<file path="src/rtl/instr_fetch_queue.sv">
// instr_fetch_queue
//   Fetch front end for the single-cycle core. It owns the PC, issues word
//   fetches to instruction memory, tags each request with its PC, and buffers
//   returned words in an in-order queue. The head {instr, pc} goes to decode
//   over a valid/ready handshake. A redirect flushes the queue and discards
//   every response that is still in flight.
//
//   Optional feature macro: IFQ_BYPASS_EN
//     defined   : a response arriving while the queue is empty is presented to
//                 decode combinationally in the same cycle. It is not enqueued
//                 if decode consumes it in that cycle.
//     undefined : the output comes only from the registered queue head.
//
// Ports
//   clk_i          in   clock, rising edge
//   rst_i          in   asynchronous reset, active-low
//   start_i        in   fetching enabled while high
//   imem_req_o     out  fetch request valid
//   imem_addr_o    out  fetch byte address, word aligned
//   imem_gnt_i     in   request accepted this cycle
//   imem_rvalid_i  in   response valid (in request order)
//   imem_rdata_i   in   response instruction word
//   redirect_i     in   1-cycle flush / refetch pulse
//   redirect_pc_i  in   redirect target (bits [1:0] ignored)
//   instr_valid_o  out  head entry valid
//   instr_o        out  head instruction
//   instr_pc_o     out  byte address of instr_o
//   instr_ready_i  in   decode consumes the head when valid && ready
module instr_fetch_queue #(
    parameter int unsigned DEPTH    = 4,
    parameter logic [31:0] RESET_PC = 32'h0
) (
    input  logic        clk_i,
    input  logic        rst_i,
    input  logic        start_i,
    output logic        imem_req_o,
    output logic [31:0] imem_addr_o,
    input  logic        imem_gnt_i,
    input  logic        imem_rvalid_i,
    input  logic [31:0] imem_rdata_i,
    input  logic        redirect_i,
    input  logic [31:0] redirect_pc_i,
    output logic        instr_valid_o,
    output logic [31:0] instr_o,
    output logic [31:0] instr_pc_o,
    input  logic        instr_ready_i
);

    localparam int unsigned AW = $clog2(DEPTH);
    localparam int unsigned CW = AW + 1;

    typedef enum logic {
        IDLE,
        RUN
    } state_t;

    state_t        state_q, state_d;
    logic [31:0]   fetch_pc_q;
    logic [CW-1:0] count_q, outstanding_q, discard_q;
    logic [AW-1:0] rd_ptr_q, wr_ptr_q, tag_rd_q, tag_wr_q;

    logic [31:0]   data_q [DEPTH];
    logic [31:0]   pc_q   [DEPTH];
    logic [31:0]   tag_q  [DEPTH];

    logic [CW:0]   inflight;
    logic          fire, resp_keep, head_valid, bypass, enq, deq;
    logic [31:0]   resp_pc;

    // Credit: queued entries plus requests in flight never exceed DEPTH,
    // so every response is guaranteed a queue slot.
    assign inflight = {1'b0, count_q} + {1'b0, outstanding_q};

    always_comb begin
        state_d    = state_q;
        imem_req_o = 1'b0;
        case (state_q)
            IDLE: begin
                if (start_i) state_d = RUN;
            end
            RUN: begin
                imem_req_o = (inflight < (CW+1)'(DEPTH));
                if (!start_i) state_d = IDLE;
            end
            default: state_d = IDLE;
        endcase
    end

    assign imem_addr_o = fetch_pc_q;
    assign fire        = imem_req_o && imem_gnt_i;
    assign resp_keep   = imem_rvalid_i && (discard_q == '0) && !redirect_i;
    assign resp_pc     = tag_q[tag_rd_q];
    assign head_valid  = (count_q != '0);

`ifdef IFQ_BYPASS_EN
    assign bypass = resp_keep && !head_valid;
`else
    assign bypass = 1'b0;
`endif

    assign instr_valid_o = head_valid || bypass;
    assign instr_o       = head_valid ? data_q[rd_ptr_q] : (bypass ? imem_rdata_i : '0);
    assign instr_pc_o    = head_valid ? pc_q[rd_ptr_q]   : (bypass ? resp_pc      : '0);

    assign deq = head_valid && instr_ready_i;
    // A bypassed word taken by decode this cycle never occupies a slot.
    assign enq = resp_keep && !(bypass && instr_ready_i);

    always_ff @(posedge clk_i or negedge rst_i) begin
        if (!rst_i) begin
            state_q       <= IDLE;
            fetch_pc_q    <= RESET_PC;
            count_q       <= '0;
            outstanding_q <= '0;
            discard_q     <= '0;
            rd_ptr_q      <= '0;
            wr_ptr_q      <= '0;
            tag_rd_q      <= '0;
            tag_wr_q      <= '0;
        end else begin
            state_q       <= state_d;
            outstanding_q <= outstanding_q + CW'(fire) - CW'(imem_rvalid_i);
            if (fire)          tag_wr_q <= tag_wr_q + 1'b1;
            if (imem_rvalid_i) tag_rd_q <= tag_rd_q + 1'b1;

            if (redirect_i) begin
                // Everything still in flight after this edge, including a
                // grant taken this cycle, belongs to the old stream.
                discard_q  <= outstanding_q + CW'(fire) - CW'(imem_rvalid_i);
                fetch_pc_q <= redirect_pc_i & ~32'h3;
                count_q    <= '0;
                rd_ptr_q   <= '0;
                wr_ptr_q   <= '0;
            end else begin
                if (fire) fetch_pc_q <= fetch_pc_q + 32'd4;
                if (imem_rvalid_i && (discard_q != '0)) discard_q <= discard_q - 1'b1;
                if (enq) wr_ptr_q <= wr_ptr_q + 1'b1;
                if (deq) rd_ptr_q <= rd_ptr_q + 1'b1;
                count_q <= count_q + CW'(enq) - CW'(deq);
            end
        end
    end

    // Storage arrays carry no reset; the output mux gates them with count.
    always_ff @(posedge clk_i) begin
        if (fire) tag_q[tag_wr_q] <= fetch_pc_q;
        if (enq && !redirect_i) begin
            data_q[wr_ptr_q] <= imem_rdata_i;
            pc_q[wr_ptr_q]   <= resp_pc;
        end
    end

    rvalid_needs_outstanding : assert property (
        @(posedge clk_i) disable iff (!rst_i) imem_rvalid_i |-> (outstanding_q != '0)
    );

endmodule
</file>
<file path="config.mk">
export PLATFORM = ihp-sg13g2
export DESIGN_NAME = instr_fetch_queue
export DESIGN_NICKNAME = d
export VERILOG_FILES = /design/src/rtl/instr_fetch_queue.sv
export SDC_FILE = /design/constraint.sdc
export NUM_CORES = 1
export LEC_CHECK = 0
export CAP_MARGIN = 5
export CORE_UTILIZATION = 55
export DETAILED_ROUTE_END_ITERATION = 12
export DONT_BUFFER_PORTS = 1
export GPL_TIMING_DRIVEN = 0
export PLACE_DENSITY = 0.83
export SLEW_MARGIN = 20
export SYNTH_ARGS = -nofsm -noshare
export SYNTH_HDL_FRONTEND = slang
export SYNTH_SLANG_ARGS = --single-unit
</file>
<file path="constraint.sdc">
create_clock -name clk_i -period 2.47 [get_ports clk_i]
set_input_delay 0.247 -clock clk_i [delete_from_list [all_inputs] [get_ports clk_i]]
set_output_delay 0.247 -clock clk_i [all_outputs]
set_load 0.03 [all_outputs]
</file>
<file path="ihp-sg13g2_excerpts/config.mk">
# From ihp-sg13g2/config.mk (excerpt)
# A value set with ?= is a default, which the design's own settings replace.
export DONT_USE_CELLS += \
sg13g2_lgcp_1 \
sg13g2_sighold \
sg13g2_slgcp_1 \
sg13g2_dfrbp_2
export MIN_ROUTING_LAYER    ?= Metal2
export MAX_ROUTING_LAYER    ?= Metal5
</file>
<file path="ihp-sg13g2_excerpts/tech.lef">
# From ihp-sg13g2/lef/sg13g2_tech.lef (excerpt)
LAYER Metal2
  TYPE ROUTING ;
  DIRECTION VERTICAL ;
  PITCH 0.48 ;
  WIDTH 0.20 ;
END Metal2
LAYER Metal3
  TYPE ROUTING ;
  DIRECTION HORIZONTAL ;
  PITCH 0.42 ;
  WIDTH 0.20 ;
END Metal3
LAYER Metal4
  TYPE ROUTING ;
  DIRECTION VERTICAL ;
  PITCH 0.48 ;
  WIDTH 0.20 ;
END Metal4
LAYER Metal5
  TYPE ROUTING ;
  DIRECTION HORIZONTAL ;
  PITCH 0.42 ;
  WIDTH 0.20 ;
END Metal5
# From ihp-sg13g2/lef/sg13g2_stdcell.lef (excerpt)
SITE CoreSite
  CLASS CORE ;
  SIZE 0.48 BY 3.78 ;
END CoreSite
</file>
<file path="ihp-sg13g2_excerpts/setRC.tcl">
# From ihp-sg13g2/setRC.tcl (excerpt)
# kohm/um and pF/um, for estimates until the routed wires are extracted.
set_layer_rc -layer Metal2 -resistance 2.53519E-03 -capacitance 1.69121E-04
set_layer_rc -layer Metal3 -resistance 1.54329E-03 -capacitance 1.82832E-04
set_layer_rc -layer Metal4 -resistance 6.31424E-04 -capacitance 1.66454E-04
set_layer_rc -layer Metal5 -resistance 6.84051E-04 -capacitance 8.57431E-05
set_wire_rc -signal -resistance 2.07259E-03 -capacitance 1.73072E-04
set_wire_rc -clock -resistance 2.48603E-03 -capacitance 1.44812E-04
</file>
<file path="ihp-sg13g2_excerpts/cells.lib">
/* Parts of the Liberty data used for synthesis and timing (excerpt, values as in the source). It
   holds, for a selection of cell families, the type with the most total area after synthesis of the
   first run. It also covers part of the worst setup path after layout of the first run. Delay
   tables are given for some arcs of that path. Of an arc's conditions, only those that set its
   delay on the path are kept. Further tables are examples, with their first few index points only.
   Everything else is left out. */
/* ihp-sg13g2/lib/sg13g2_stdcell_typ_1p20V_25C.lib */
library (sg13g2_stdcell_typ_1p20V_25C) {
  delay_model : table_lookup;
  capacitive_load_unit (1,pf);
  leakage_power_unit : "1pW";
  time_unit : "1ns";
  voltage_unit : "1V";
  nom_temperature : 25;
  nom_voltage : 1.2;
  operating_conditions (sg13g2_stdcell_typ_1p20V_25C) {
    process : 1;
    temperature : 25;
    voltage : 1.2;
  }
  lu_table_template (TIMING_DELAY_7x7ds1) {
    variable_1 : input_net_transition;
    variable_2 : total_output_net_capacitance;
  }
  power_lut_template (passive_POWER_7x1ds1) {
    variable_1 : input_transition_time;
  }
  cell (sg13g2_and2_1) {
    area : 9.072;
    cell_leakage_power : 137.61;
    pin (X) {
      direction : "output";
      function : "(A*B)";
    }
    pin (A) {
      direction : "input";
      capacitance : 0.00254256;
    }
    pin (B) {
      direction : "input";
      capacitance : 0.00253612;
    }
  }
  cell (sg13g2_buf_2) {
    area : 9.072;
    pin (X) {
      direction : "output";
      function : "A";
      timing () {
        related_pin : "A";
        timing_sense : positive_unate;
        timing_type : combinational;
        cell_rise (TIMING_DELAY_7x7ds1) {
          index_1 ("0.0186, 0.0966, 0.174, 0.3294, 0.6408, 1.263, 2.5074");
          index_2 ("0.001, 0.0468, 0.078, 0.1296, 0.216, 0.36, 0.6");
          values ( \
            "0.0560683, 0.126202, 0.169967, 0.241918, 0.362315, 0.562233, 0.895548", \
            "0.0935084, 0.164723, 0.20844, 0.280341, 0.400506, 0.601202, 0.934418", \
            "0.117733, 0.190429, 0.234213, 0.306203, 0.42641, 0.626761, 0.960431", \
            "0.152792, 0.229717, 0.272788, 0.344359, 0.46425, 0.664215, 0.997503", \
            "0.200937, 0.287749, 0.330368, 0.401223, 0.520785, 0.719891, 1.05289", \
            "0.26609, 0.368462, 0.411913, 0.48229, 0.601108, 0.800279, 1.13212", \
            "0.354724, 0.48041, 0.528316, 0.600564, 0.719995, 0.917843, 1.24889" \
          );
        }
      }
    }
    pin (A) {
      direction : "input";
      capacitance : 0.00261926;
    }
  }
  cell (sg13g2_buf_8) {
    area : 23.5872;
    cell_leakage_power : 692.69;
    pin (X) {
      direction : "output";
      function : "A";
    }
    pin (A) {
      direction : "input";
      capacitance : 0.00856578;
    }
  }
  cell (sg13g2_dfrbpq_1) {
    area : 48.9888;
    cell_leakage_power : 510.516;
    pin (Q) {
      direction : "output";
      function : "IQ";
      timing () {
        related_pin : "CLK";
        timing_sense : non_unate;
        timing_type : rising_edge;
        cell_rise (TIMING_DELAY_7x7ds1) {
          index_1 ("0.0186, 0.0966, 0.174, 0.3294, 0.6408, 1.263, 2.5074");
          index_2 ("0.001, 0.0234, 0.039, 0.0648, 0.108, 0.18, 0.3");
          values ( \
            "0.156312, 0.221556, 0.264872, 0.336742, 0.456284, 0.655461, 0.98727", \
            "0.193883, 0.259702, 0.303134, 0.374646, 0.494267, 0.693571, 1.02603", \
            "0.219552, 0.28525, 0.328671, 0.400172, 0.519756, 0.718981, 1.05283", \
            "0.258003, 0.323679, 0.367198, 0.438686, 0.558207, 0.75734, 1.0894", \
            "0.313349, 0.378983, 0.422406, 0.494019, 0.613563, 0.812697, 1.14462", \
            "0.389671, 0.455303, 0.498808, 0.570266, 0.689911, 0.889149, 1.22102", \
            "0.492522, 0.55849, 0.601935, 0.673454, 0.793027, 0.992345, 1.32417" \
          );
        }
      }
    }
    pin (CLK) {
      direction : "input";
      capacitance : 0.00276968;
      internal_power () {
        rise_power (passive_POWER_7x1ds1) {
          index_1 ("0.0186, 0.0966, 0.174");
          values ( \
            "0.0110468, 0.0106605, 0.0106869" \
          );
        }
      }
    }
    pin (D) {
      direction : "input";
      capacitance : 0.00141962;
    }
    pin (RESET_B) {
      direction : "input";
      capacitance : 0.00508666;
    }
    ff (IQ,IQN) {
      clear : "RESET_B'";
      clocked_on : "CLK";
      next_state : "D";
    }
  }
  cell (sg13g2_mux2_1) {
    area : 18.144;
    cell_leakage_power : 246.339;
    pin (X) {
      direction : "output";
      function : "(!S*A0)+(S*A1)";
    }
    pin (A0) {
      direction : "input";
      capacitance : 0.00278055;
    }
    pin (A1) {
      direction : "input";
      capacitance : 0.00288461;
    }
    pin (S) {
      direction : "input";
      capacitance : 0.00505031;
    }
  }
  cell (sg13g2_mux4_1) {
    area : 38.1024;
    pin (X) {
      direction : "output";
      function : "(A0*(!S0*!S1))+(A1*(S0*!S1))+(A2*(!S0*S1))+(A3*(S0*S1))";
      timing () {
        related_pin : "S0";
        timing_sense : negative_unate;
        timing_type : combinational;
        when : "(A2 * !A3 * S1)";
        cell_fall (TIMING_DELAY_7x7ds1) {
          index_1 ("0.0186, 0.0966, 0.174, 0.3294, 0.6408, 1.263, 2.5074");
          index_2 ("0.001, 0.0234, 0.039, 0.0648, 0.108, 0.18, 0.3");
          values ( \
            "0.194835, 0.275779, 0.316005, 0.376246, 0.473544, 0.633285, 0.898353", \
            "0.234428, 0.315231, 0.355565, 0.416041, 0.513167, 0.672991, 0.938279", \
            "0.259685, 0.3404, 0.380296, 0.440952, 0.538142, 0.697789, 0.963171", \
            "0.296848, 0.377372, 0.417106, 0.477745, 0.574825, 0.734406, 0.999884", \
            "0.352369, 0.433161, 0.472763, 0.533236, 0.630368, 0.789764, 1.05485", \
            "0.432988, 0.514317, 0.554269, 0.61458, 0.711835, 0.871289, 1.13639", \
            "0.545097, 0.628162, 0.66899, 0.729649, 0.827378, 0.987331, 1.25271" \
          );
        }
      }
    }
    pin (A0) {
      direction : "input";
      capacitance : 0.0027824;
    }
    pin (A1) {
      direction : "input";
      capacitance : 0.00275974;
    }
    pin (A2) {
      direction : "input";
      capacitance : 0.00278105;
    }
    pin (A3) {
      direction : "input";
      capacitance : 0.00284281;
    }
    pin (S0) {
      direction : "input";
      capacitance : 0.00824878;
    }
    pin (S1) {
      direction : "input";
      capacitance : 0.00501805;
    }
  }
}
</file>
-- The excerpt's cells in the synthesized netlist of the first run
- cells by type (library cell ; number ; area (sq um)):
    dfrbpq_1 ; 416 ; 20379.3
    mux2_1 ; 373 ; 6767.7
    mux4_1 ; 92 ; 3505.4
    and2_1 ; 67 ; 607.8
    buf_8 ; 25 ; 589.7
    buf_2 ; 39 ; 353.8
    types not in the excerpt (34) ; 353 ; 3723.0
    total ; 1365 ; 35926.8

-- Cell delays on the worst setup path of the routed design of the first run
Extracted parasitics: loads include the wires, and delays are computed at the effective capacitance, not at the whole load.
- kind: flip-flop to output port
- clock arrival at the launching flip-flop: 0.3277 ns
- arcs (library cell ; arc ; edge in and out ; input wire delay (ns) ; slew at the input (ns) ; output load (pF) ; cell delay (ns) ; arrival at the output (ns)):
    dfrbpq_1 ; CLK -> Q ; rise -> rise ; 0.0000 ; 0.0254 ; 0.0031 ; 0.1658 ; 0.4935
    buf_1 ; A -> X ; rise -> rise ; 0.0000 ; 0.0248 ; 0.0111 ; 0.0818 ; 0.5754
    buf_2 ; A -> X ; rise -> rise ; 0.0002 ; 0.0535 ; 0.0244 ; 0.1085 ; 0.6841
    buf_1 ; A -> X ; rise -> rise ; 0.0002 ; 0.0599 ; 0.0771 ; 0.2822 ; 0.9664
    buf_2 ; A -> X ; rise -> rise ; 0.0015 ; 0.3168 ; 0.0187 ; 0.1794 ; 1.1473
    buf_1 ; A -> X ; rise -> rise ; 0.0001 ; 0.0575 ; 0.1050 ; 0.3573 ; 1.5047
    mux4_1 ; S0 -> X ; rise -> fall ; 0.0013 ; 0.4293 ; 0.0082 ; 0.3406 ; 1.8466
    and2_1 ; B -> X ; fall -> fall ; 0.0001 ; 0.0604 ; 0.0371 ; 0.1680 ; 2.0147
- data arrival time: 2.0157 ns
- required time: 2.2230 ns
- slack: 0.2073 ns

==> out/summary.log, run 1 <==
[clock_network] insertion delay to the later sink of the worst-skew pair 340 ps
[floorplan] full die area 84400 um2
[floorplan] ports placed on the boundary 169
[power_and_ir_drop] reported leakage power 1710 nW
[global_routing] global-route Metal4 utilization 0.127%
[placement] placer congestion estimate 0.533
[worst_setup_path] WP data required 2220 ps
[floorplan] Rows 67
[synthesis] cell count after synthesis 1365
[clock_network] clock slew at the register clock pins of the worst setup and hold paths 30 ps
[timing] Final Slew Violations 0
[layout] share of layout cells above drive strength 1 9.69%
[floorplan] horizontal die dimension 291 um
[power_and_ir_drop] power share of the combinational group 20.1%
[synthesis] Seq/Total Area, Yosys 56.7%
[route] via density per instance 6.18
[timing] worst slew slack as a fraction of its limit 81.0%
[route] sum of routed wire length over all layers 67.2 mm
[worst_setup_path] maximum fanout along the worst path 8
[synthesis] distinct cell type count of the synthesized netlist 40
[placement] placed cell area 39200 um2
[worst_setup_path] worst setup path start rd_ptr_q[0]
[route] drt drc 0
[route] DR iter-0 viols 672
[route] via count 11900
[power_and_ir_drop] sequential cell fraction of total power 55.5%
[global_routing] number of global-route vias before repair 12800
[clock_network] maximum count of clock buffers along a single path 3
[clock_network] clock sink total 416
[min_path] Min-Delay Path Class in2async
[floorplan] placeable core area 64600 um2
[floorplan] floorplan die height 291 um
[job] count of maximum capacitance violations 0
[worst_setup_path] Worst setup EP type output port
[placement] sum of net half-perimeters after detailed placement 50.3 mm
[global_routing] Overall Global Routing Usage 10.1%
[timing] highest achievable clock rate 442 MHz
[power_and_ir_drop] clock group share of total power 24.4%
[synthesis] Yosys warnings 1
[power_and_ir_drop] switching component of the power 0.00449 W
[layout] antenna diode instance count 0
[power_and_ir_drop] power per cell area 523 nW/um2
[worst_setup_path] endpoint arrival time on the critical path 2020 ps
[timing] setup repair after global routing missed its margin no
[layout] final non-filler cell area 42800 um2
[power_and_ir_drop] sum of internal, switching and leakage power 0.0224 W
[timing] setup skew after layout 11.7 ps
[synthesis] mean instance size in the synthesized netlist 26.3 um2
[floorplan] number of tap cells added at floorplan 0
[worst_setup_path] reg2reg start imem_addr_o[8]
[layout] area delta synth->final 19.0%
[route] first-pass iteration count of the detailed router 4
[power_and_ir_drop] proportion of total power due to net switching 20.1%
[power_and_ir_drop] internal power consumption 0.0179 W
[clock_network] setup repair bufs after CTS 0
[synthesis] area share of the largest cell type after synthesis 56.7%
[timing] least setup slack across all paths after layout 207 ps
[global_routing] most used routing layer in global routing Metal2
[synthesis] cells taking the most area after synthesis sg13g2_dfrbpq_1, sg13g2_mux2_1, sg13g2_mux4_1, sg13g2_and2_1, sg13g2_buf_8
[route] Detail Route Antenna Nets 0
[floorplan] starting density of the core 55.7%
[global_routing] Metal2 demand-to-capacity share in global routing 25.6%
[timing] shortest period the worst path allows 2260 ps
[clock_network] TritonCTS clock tree done
[layout] FILL cells 2706
[timing] total negative slack 0 ps
[timing] Final Hold Vio Count 0
[layout] Nets 1999
[global_routing] antenna violations before repair 0
[worst_setup_path] Startpoint Class register
[status] status finished, final reports clean
[timing] Worst-Margin Slew 476 ps
[power_and_ir_drop] peak supply drop 11300 uV
[placement] worst setup slack before clock tree synthesis 348 ps
[timing] final-report setup violation count 0
[route] DR WL/cell 34.8 um
[worst_setup_path] type of the worst setup path reg2out
[clock_network] clock tree root buffer cell sg13g2_buf_8
[synthesis] most used flip-flop cell after synthesis sg13g2_dfrbpq_1
[placement] port buffer count 0
[synthesis] number of flip-flops and latches in the synthesized netlist 416
[global_routing] wire length of the first global-routing pass 98.9 mm
[synthesis] Post-Syn Area 35900 um2
[global_routing] pin count of the biggest net entering global routing 47
[global_routing] Remaining Overflow, GRT 0
[clock_network] number of H-tree branching levels 3
[global_routing] Metal3 usage 15.5%
[timing] pins over their fanout limit 0
[timing] period utilisation layout 91.6%
[synthesis] cell accounting for the most synthesized area sg13g2_dfrbpq_1
[clock_network] number of buffers added by the clock tree synthesis step 61
-- worst paths after layout --
path | end | slack [ps] | cells after the start
max in group asynchronous | imem_addr_o[17] | 1980 | 1
worst max-delay path | instr_pc_o[30] | 210 | 7
min in group clk_i | data_q[2][4] | 40 | 1
worst max register to register | imem_addr_o[30] | 370 | 11
worst min-delay path | imem_addr_o[2] | 20 | 0
worst min register to register | pc_q[2][25] | 310 | 1
-- registers in the layout, summed over array words and instances, names as in the netlist --
signal and cells:
count_q 3, data_q 128, discard_q 3, imem_addr_o 30
outstanding_q 3, pc_q 120, rd_ptr_q 2, state_q 1
tag_q 120, tag_rd_q 2, tag_wr_q 2, wr_ptr_q 2
-- routing by layer --
| metal | vias to the layer above | wire (um) |
|---|---|---|
| Metal3 | 197 | 28500 |
| Metal4 | 2 | 1500 |
| Metal5 | - | 3 |
| Metal1 | 6086 | - |
| Metal2 | 5648 | 37100 |
-- power by group through the flow --
| stage | Sequential (W) | Combinational, W | Clock [W] |
|---|---|---|---|
| after CTS | 0.0124 | 0.00446 | 0.00548 |
| final | 0.0124 | 0.00449 | 0.00546 |
| after global routing | 0.0125 | 0.00483 | 0.00571 |
| after global placement | 0.0124 | 0.00419 | 0 |
| after floorplan | 0.0122 | 0.00360 | 0 |
| after detailed placement | 0.0125 | 0.00440 | 0 |
-- cells by family (layout without fill, tap and decap cells) --
family / Yosys count / in the layout / share of synthesized area, %
compound gates: 45 / 45 / 1.26
xor+xnor: 35 / 35 / 1.41
buf+inv: 165 / 360 / 5.64
flops: 416 / 416 / 56.7
mux: 465 / 465 / 28.6
other cells: 2 / 372 / 0.0404
simple gates: 237 / 237 / 6.32
-- critical path, stage by stage (launching register included) --
cell and delay, ps:
sg13g2_dfrbpq_1 170, sg13g2_buf_1 80, sg13g2_buf_2 110, sg13g2_buf_1 280, sg13g2_buf_2 180, sg13g2_buf_1 360, sg13g2_mux4_1 340, sg13g2_and2_1 170
-- per-stage QoR --
stage	instances	util, %	hold slack [ps]
global placement	1735	59.8	280
finish	1930	66.2	19.0
floorplan	1735	-	279
global route	1930	66.2	-0.822
CTS	1906	65.7	0.263
detailed placement	1814	60.7	280
-- synth_stat cells (6+ instances only) --
cell type / n
sg13g2_nand2b_1: 6
sg13g2_nand2_1: 44
sg13g2_mux2_1: 373
sg13g2_buf_8: 25
sg13g2_buf_4: 36
sg13g2_xnor2_1: 30
sg13g2_nor2_1: 14
sg13g2_and2_1: 67
sg13g2_nand4_1: 11
sg13g2_o21ai_1: 33
sg13g2_nor4_1: 16
sg13g2_dfrbpq_1: 416
sg13g2_nor3_1: 10
sg13g2_mux4_1: 92
sg13g2_nor2b_1: 7
sg13g2_nand3_1: 23
sg13g2_inv_1: 14
sg13g2_buf_2: 39
sg13g2_buf_1: 48
-- layout make-up --
type                    count  area (um2)  area share, %
tie cells                 372        2700           6.32
clock buffers              65        2750           6.44
repair buffers            130        1390           3.24
flip-flops and latches    416       20400           47.7
inverters                  14        76.2          0.178
plain buffers             151        1950           4.56
multi-input cells         782       13500           31.6
-- repair_timing --
action / in CTS / in global routing
endpoints found under the hold margin: 37 / 32
gates resized for setup: 2 / 2
hold buffers: 27 / 21
pin swaps: 0 / 0
endpoints found under the setup margin: 9 / 8
-- layout by cell type (no fill, tap or decap), drive strengths merged, types with 4 or more instances in the layout --
cell	netlist	layout
tielo	1	4
xor2	5	5
nand3b	4	4
nand3	23	23
nand4	11	11
and2	67	67
or2	5	5
and3	5	5
nand2	45	45
nor2b	8	8
nand2b	7	7
a221oi	5	5
dfrbpq	416	416
and4	4	4
inv	14	14
mux4	92	92
tiehi	1	368
o21ai	33	33
nor2	17	17
nor3	15	15
dlygate4sd3	0	48
nor4	19	19
or4	4	4
xnor2	30	30
mux2	373	373
buf	151	298
(Power assumes the default switching activity.)
==> run 2: changes to the inputs <==
Settings changed: GPL_ROUTABILITY_DRIVEN set to 0, PLACE_DENSITY 0.83 to 0.78.
==> out/summary.log, run 2 (synthesis gave the netlist of run 1 again) <==
[status] status finished, final reports clean
[timing] period utilisation layout 92.8% [+1.2 points]
[worst_setup_path] Startpoint Class register
[floorplan] starting density of the core 55.7% [unchanged]
[floorplan] placeable core area 64600 um2 [unchanged]
[clock_network] TritonCTS clock tree done
[clock_network] number of H-tree branching levels 3 [unchanged]
[route] Detail Route Antenna Nets 0 [unchanged]
[clock_network] clock tree root buffer cell sg13g2_buf_8
[placement] sum of net half-perimeters after detailed placement 49.7 mm [-1.3%]
[timing] total negative slack 0 ps [unchanged]
[power_and_ir_drop] power per cell area 521 nW/um2 [-0.48%]
[worst_setup_path] WP data required 2220 ps [about the same]
[layout] Largest regs data_q x128, pc_q x120, tag_q x120
[global_routing] antenna violations before repair 0 [unchanged]
[layout] most frequent standard cell in the layout excluding fill and tap cells sg13g2_dfrbpq_1
[worst_setup_path] chain of cells forming the critical path buf_1 -> buf_2 -> buf_1 -> buf_2 -> buf_1 -> mux4_1 -> and2_1
[layout] most flop-heavy register data_q
[timing] Final Slew Violations 0 [unchanged]
[job] count of maximum capacitance violations 0 [unchanged]
[worst_setup_path] Worst setup EP type output port
[timing] setup repair after global routing missed its margin no
[worst_setup_path] cell type with the highest occurrence count on the critical path sg13g2_buf_1
[layout] Storage cell area 20400 um2 [unchanged]
[placement] worst setup slack before clock tree synthesis 394 ps [+45.6 ps]
[timing] pins over their fanout limit 0 [unchanged]
[route] drt drc 0 [unchanged]
[worst_setup_path] worst-path cell with the longest stage delay sg13g2_buf_1
[placement] port buffer count 0 [unchanged]
[power_and_ir_drop] peak supply drop 8410 uV [-26%]
[global_routing] pin count of the biggest net entering global routing 35 [-26%]
[floorplan] Rows 67 [unchanged]
[power_and_ir_drop] reported leakage power 1700 nW [-0.39%]
[route] sum of routed wire length over all layers 66.9 mm [-0.34%]
[timing] Final Hold Vio Count 0 [unchanged]
[route] first-pass iteration count of the detailed router 4 [unchanged]
[clock_network] clock slew at the register clock pins of the worst setup and hold paths 30 ps [about the same]
[timing] final worst hold slack 20.1 ps [+1.12 ps]
[worst_setup_path] endpoint arrival time on the critical path 2050 ps [+30 ps]
[placement] dpl cells 1815 [+0.055%]
[worst_setup_path] maximum fanout along the worst path 8 [unchanged]
[worst_setup_path] type of the worst setup path reg2out
[floorplan] number of tap cells added at floorplan 0 [unchanged]
[floorplan] horizontal die dimension 291 um [unchanged]
[timing] Worst-Margin Slew 491 ps [+15.4 ps]
[global_routing] wire length of the first global-routing pass 100 mm [+1.1%]
[layout] highest-count cells in the layout ignoring fill and taps sg13g2_dfrbpq_1, sg13g2_mux2_1, sg13g2_tiehi
[layout] Nets 2015 [+0.80%]
[layout] FILL cells 2700 [-0.22%]
[floorplan] floorplan die height 291 um [unchanged]
[route] via density per instance 6.10 [-1.4%]
[clock_network] insertion delay to the later sink of the worst-skew pair 340 ps [about the same]
[layout] Post-Layout Cell Count 1946 [+0.83%]
[global_routing] Overall Global Routing Usage 10.2% [+0.10 points]
[min_path] Min-Delay Path Class in2async
[floorplan] full die area 84400 um2 [unchanged]
[timing] least setup slack across all paths after layout 177 ps [-30.4 ps]
[layout] share of layout cells above drive strength 1 9.51% [-0.18 points]
[global_routing] Remaining Overflow, GRT 0 [unchanged]
[timing] shortest period the worst path allows 2290 ps [+30.4 ps]
[timing] final-report setup violation count 0 [unchanged]
[layout] area of the multi-input gates 13500 um2 [unchanged]
[global_routing] number of global-route vias before repair 13100 [+2.2%]
[floorplan] ports placed on the boundary 169 [unchanged]
[layout] area delta synth->final 19.7%
[layout] max FFs per register 128 [unchanged]
[timing] worst slew slack as a fraction of its limit 80.4% [-0.61 points]
[route] via count 11900 [-0.59%]
[clock_network] setup repair bufs after CTS 0 [unchanged]
[timing] highest achievable clock rate 436 MHz [-1.3%]
[layout] antenna diode instance count 0 [unchanged]
[clock_network] clock sink total 416 [unchanged]
[timing] setup skew after layout 15.6 ps [+3.86 ps]
[clock_network] number of buffers added by the clock tree synthesis step 61 [unchanged]
[route] DR iter-0 viols 549 [-18%]
[worst_setup_path] length in cells of the worst reg-to-reg path 11 [unchanged]
[route] DR WL/cell 34.4 um [-1.2%]
[worst_setup_path] max incr delay on CP 390 ps [+30 ps]
[clock_network] maximum count of clock buffers along a single path 3 [unchanged]
[run 2: cell types whose count changed in the layout (fill, tap and decap cells not counted), sizes merged]
cell	delta
buf	+2
dlygate4sd3	+14
[run 2: worst max-delay path, delay by kind of cell (launching register included)]
kind | cells | cell delay (ps)
buffers and inverters | 5 | 1020
muxes | 1 | 350
DFF | 1 | 170
and+or+nand+nor | 1 | 160
[run 2: worst paths after layout]
kind,from,to,slack (ps)
worst min register to register,data_q[3][17],data_q[3][17],320
worst min-delay path,rst_i,tag_wr_q[0],20
worst max-delay path,rd_ptr_q[0],instr_o[17],180
max in group asynchronous,rst_i,imem_addr_o[3],1510
min in group clk_i,imem_rdata_i[24],data_q[3][24],40
worst max register to register,imem_addr_o[8],imem_addr_o[30],370
[run 2: area by class of cell]
cell class                 instances  area share, %
inverter                          14          0.177
clock buffer                      65           6.40
timing repair buffer             146           3.78
buffer                           151           4.54
multi-input combinational        782           31.4
tie                              372           6.28
sequential                       416           47.4
[run 2: power by group]
group | internal (W) | total (W) | switching (W)
registers | 0.0117 | 0.0124 | 0.000687
clock network | 0.00354 | 0.00545 | 0.00191
logic | 0.00263 | 0.00452 | 0.00189
[run 2: repair_timing]
item / CTS / global route
pin swaps: 0 / 0
resized for setup: 1 / 1
setup endpoints to repair: 1 / 8
hold buffers: 37 / 25
endpoints found under the hold margin: 65 / 34
[run 2: per-stage QoR]
| step | util, % | instance area (um2) | total power [W] |
|---|---|---|---|
| finish | 66.6 | 43000 | 0.0224 |
| global route | 66.6 | 43000 | 0.0231 |
| CTS | 65.9 | 42600 | 0.0224 |
| detailed placement | 60.7 | 39200 | 0.0169 |
| global placement | 59.8 | 38600 | 0.0166 |
| floorplan | - | 38600 | 0.0158 |
[run 2: routing by layer]
metal	part of all wire, %	up-vias	global-route usage (%)	wire length [um]
Metal2	54	5517	25.2	36200
Metal3	43	213	16.1	29000
Metal1	-	6133	-	-
Metal4	2.6	0	0.335	1740
Metal5	0	-	0	0
==> run 3: changes to the inputs <==
Clock period 2.47 ns to 2.8 ns, I/O delays scaled along.
==> out/summary.log, run 3 (synthesis gave the netlist of run 1 again) <==
[timing] Final Hold Vio Count 0 [unchanged]
[placement] worst setup slack before clock tree synthesis 695 ps [+301 ps]
[layout] share of layout cells above drive strength 1 9.70% [+0.20 points]
[layout] area delta synth->final 17.0%
[floorplan] full die area 84400 um2 [unchanged]
[global_routing] Remaining Overflow, GRT 0 [unchanged]
[worst_setup_path] type of the worst setup path reg2out
[clock_network] TritonCTS clock tree done
[power_and_ir_drop] peak supply drop 7410 uV [-12%]
[worst_setup_path] cell type with the highest occurrence count on the critical path sg13g2_buf_1
[route] sum of routed wire length over all layers 65.3 mm [-2.4%]
[timing] final-report setup violation count 0 [unchanged]
[timing] setup repair after global routing missed its margin no
[clock_network] clock tree root buffer cell sg13g2_buf_8
[clock_network] clock slew at the register clock pins of the worst setup and hold paths 30 ps [about the same]
[floorplan] starting density of the core 55.7% [unchanged]
[timing] total negative slack 0 ps [unchanged]
[timing] setup skew after layout 14.7 ps [-0.826 ps]
[floorplan] floorplan die height 291 um [unchanged]
[timing] pins over their fanout limit 0 [unchanged]
[global_routing] antenna violations before repair 0 [unchanged]
[route] Metal3 wire length 28.3 mm [-2.4%]
[clock_network] number of H-tree branching levels 3 [unchanged]
[power_and_ir_drop] proportion of total power due to net switching 19.9% [-0.12 points]
[worst_setup_path] Critical R2R Capture imem_addr_o[30]
[placement] port buffer count 0 [unchanged]
[worst_setup_path] chain of cells forming the critical path buf_1 -> buf_2 -> buf_1 -> buf_2 -> buf_1 -> mux4_1 -> and2_1
[timing] period utilisation layout 86.1%
[timing] Worst-Margin Slew 544 ps [+52.2 ps]
[worst_setup_path] setup slack of the worst register-to-register path 670 ps [+300 ps]
[global_routing] pin count of the biggest net entering global routing 49 [+40%]
[clock_network] clock sink total 416 [unchanged]
[worst_setup_path] WP data required 2520 ps [+300 ps]
[floorplan] Rows 67 [unchanged]
[clock_network] setup repair bufs after CTS 0 [unchanged]
[min_path] Min-Delay Path Class in2async
[power_and_ir_drop] sequential cell fraction of total power 55.7% [+0.2 points]
[worst_setup_path] Worst setup EP type output port
[worst_setup_path] reg2reg start imem_addr_o[8]
[job] count of maximum capacitance violations 0 [unchanged]
[floorplan] number of tap cells added at floorplan 0 [unchanged]
[timing] worst slew slack as a fraction of its limit 78.3% [-2.1 points]
[route] Metal2 Routed Length 35.4 mm [-2.2%]
[timing] shortest period the worst path allows 2410 ps
[global_routing] Overall Global Routing Usage 10.0% [-0.16 points]
[route] DR WL/cell 34.6 um [+0.68%]
[layout] Largest regs data_q x128, pc_q x120, tag_q x120
[worst_setup_path] endpoint arrival time on the critical path 2130 ps [+80 ps]
[floorplan] ports placed on the boundary 169 [unchanged]
[worst_setup_path] worst-path cell with the longest stage delay sg13g2_buf_1
[power_and_ir_drop] internal power consumption 0.0157 W [-12%]
[floorplan] placeable core area 64600 um2 [unchanged]
[timing] highest achievable clock rate 415 MHz
[power_and_ir_drop] power per cell area 468 nW/um2 [-10%]
[status] status finished, final reports clean
[route] Detail Route Antenna Nets 0 [unchanged]
[route] via density per instance 6.16 [+1.1%]
[layout] highest-count cells in the layout ignoring fill and taps sg13g2_dfrbpq_1, sg13g2_mux2_1, sg13g2_tiehi
[layout] Nets 1955 [-3.0%]
[timing] least setup slack across all paths after layout 388 ps [+211 ps]
[placement] sum of net half-perimeters after detailed placement 49.7 mm [unchanged]
[global_routing] number of global-route vias before repair 12900 [-1.4%]
[timing] final worst hold slack 39.4 ps [+19.3 ps]
[power_and_ir_drop] clock group share of total power 24.4% [about the same]
[worst_setup_path] maximum fanout along the worst path 8 [unchanged]
[clock_network] post-cts repair resize count 0 [-1]
[clock_network] maximum count of clock buffers along a single path 3 [unchanged]
[clock_network] Post-CTS Hold Buffers 1 [-97%]
[clock_network] number of buffers added by the clock tree synthesis step 61 [unchanged]
[floorplan] horizontal die dimension 291 um [unchanged]
[timing] Final Slew Violations 0 [unchanged]
[route] DR iter-0 viols 522 [-4.9%]
[route] drt drc 0 [unchanged]
[clock_network] insertion delay to the later sink of the worst-skew pair 340 ps [about the same]
[global_routing] wire length of the first global-routing pass 98.4 mm [-1.6%]
[layout] antenna diode instance count 0 [unchanged]
[power_and_ir_drop] power share of the combinational group 19.9% [-0.3 points]
[worst_setup_path] worst setup path start rd_ptr_q[0]
[worst_setup_path] Startpoint Class register
[layout] most flop-heavy register data_q
[route] via count 11600 [-2.0%]
[layout] Storage cell area 20400 um2 [unchanged]
[route] first-pass iteration count of the detailed router 5 [+1]
[layout] most frequent standard cell in the layout excluding fill and tap cells sg13g2_dfrbpq_1
[worst_setup_path] length in cells of the worst reg-to-reg path 11 [unchanged]
[layout] max FFs per register 128 [unchanged]
[worst_setup_path] max incr delay on CP 450 ps [+60 ps]
[route] Metal4 Routed Length 1.59 mm [-8.2%]
[power_and_ir_drop] switching component of the power 0.00392 W [-13%]
[layout] area of the multi-input gates 13500 um2 [unchanged]
[layout] FILL cells 2797 [+3.6%]
[power_and_ir_drop] reported leakage power 1730 nW [+1.9%]
[run 3: worst max path at each step]
| stage | to | slack, ps | cells after the start |
|---|---|---|---|
| after floorplan | imem_addr_o[30] | 1440 | 9 |
| after global placement | instr_pc_o[14] | 1150 | 6 |
| after detailed placement | instr_pc_o[14] | 690 | 7 |
| after CTS | instr_pc_o[14] | 300 | 7 |
| after global routing | instr_pc_o[14] | 200 | 7 |
| final | instr_pc_o[14] | 390 | 7 |
[run 3: through the flow]
step	power [W]	utilization [%]	area (um2)	cells
2_1_floorplan	0.0140	-	38600	1735
5_1_grt	0.0203	65.1	42000	1886
4_1_cts	0.0197	65.0	42000	1881
6_report	0.0197	65.1	42000	1886
3_3_place_gp	0.0146	59.8	38600	1735
3_5_place_dp	0.0149	60.7	39200	1815
[run 3: critical path, delay by kind of cell, from the launching register on]
kind	cells	cell delay, ps
flip-flops	1	170
AND/OR/NAND/NOR	1	190
buffers and inverters	5	1090
multiplexers	1	340
[run 3: cell type report]
| type | instances | share of cell area (%) |
|---|---|---|
| clock buffer | 65 | 6.55 |
| timing repair buffer | 86 | 1.57 |
| buffer | 151 | 4.64 |
| sequential | 416 | 48.5 |
| inverter | 14 | 0.181 |
| tie | 372 | 6.42 |
| multi-input combinational | 782 | 32.1 |
[run 3: metal layers]
layer,track usage (%),up-vias,part of all wire (%)
Metal1,-,6009,-
Metal2,24.7,5417,54
Metal3,15.8,194,43
Metal4,0.401,0,2.4
Metal5,0,-,0
[run 3: power groups by stage]
stage | clock (W) | combinational (W) | sequential [W]
after floorplan | 0 | 0.00318 | 0.0108
after global placement | 0 | 0.00371 | 0.0109
after detailed placement | 0 | 0.00389 | 0.0110
after CTS | 0.00483 | 0.00393 | 0.0109
after global routing | 0.00504 | 0.00422 | 0.0111
final | 0.00480 | 0.00392 | 0.0109
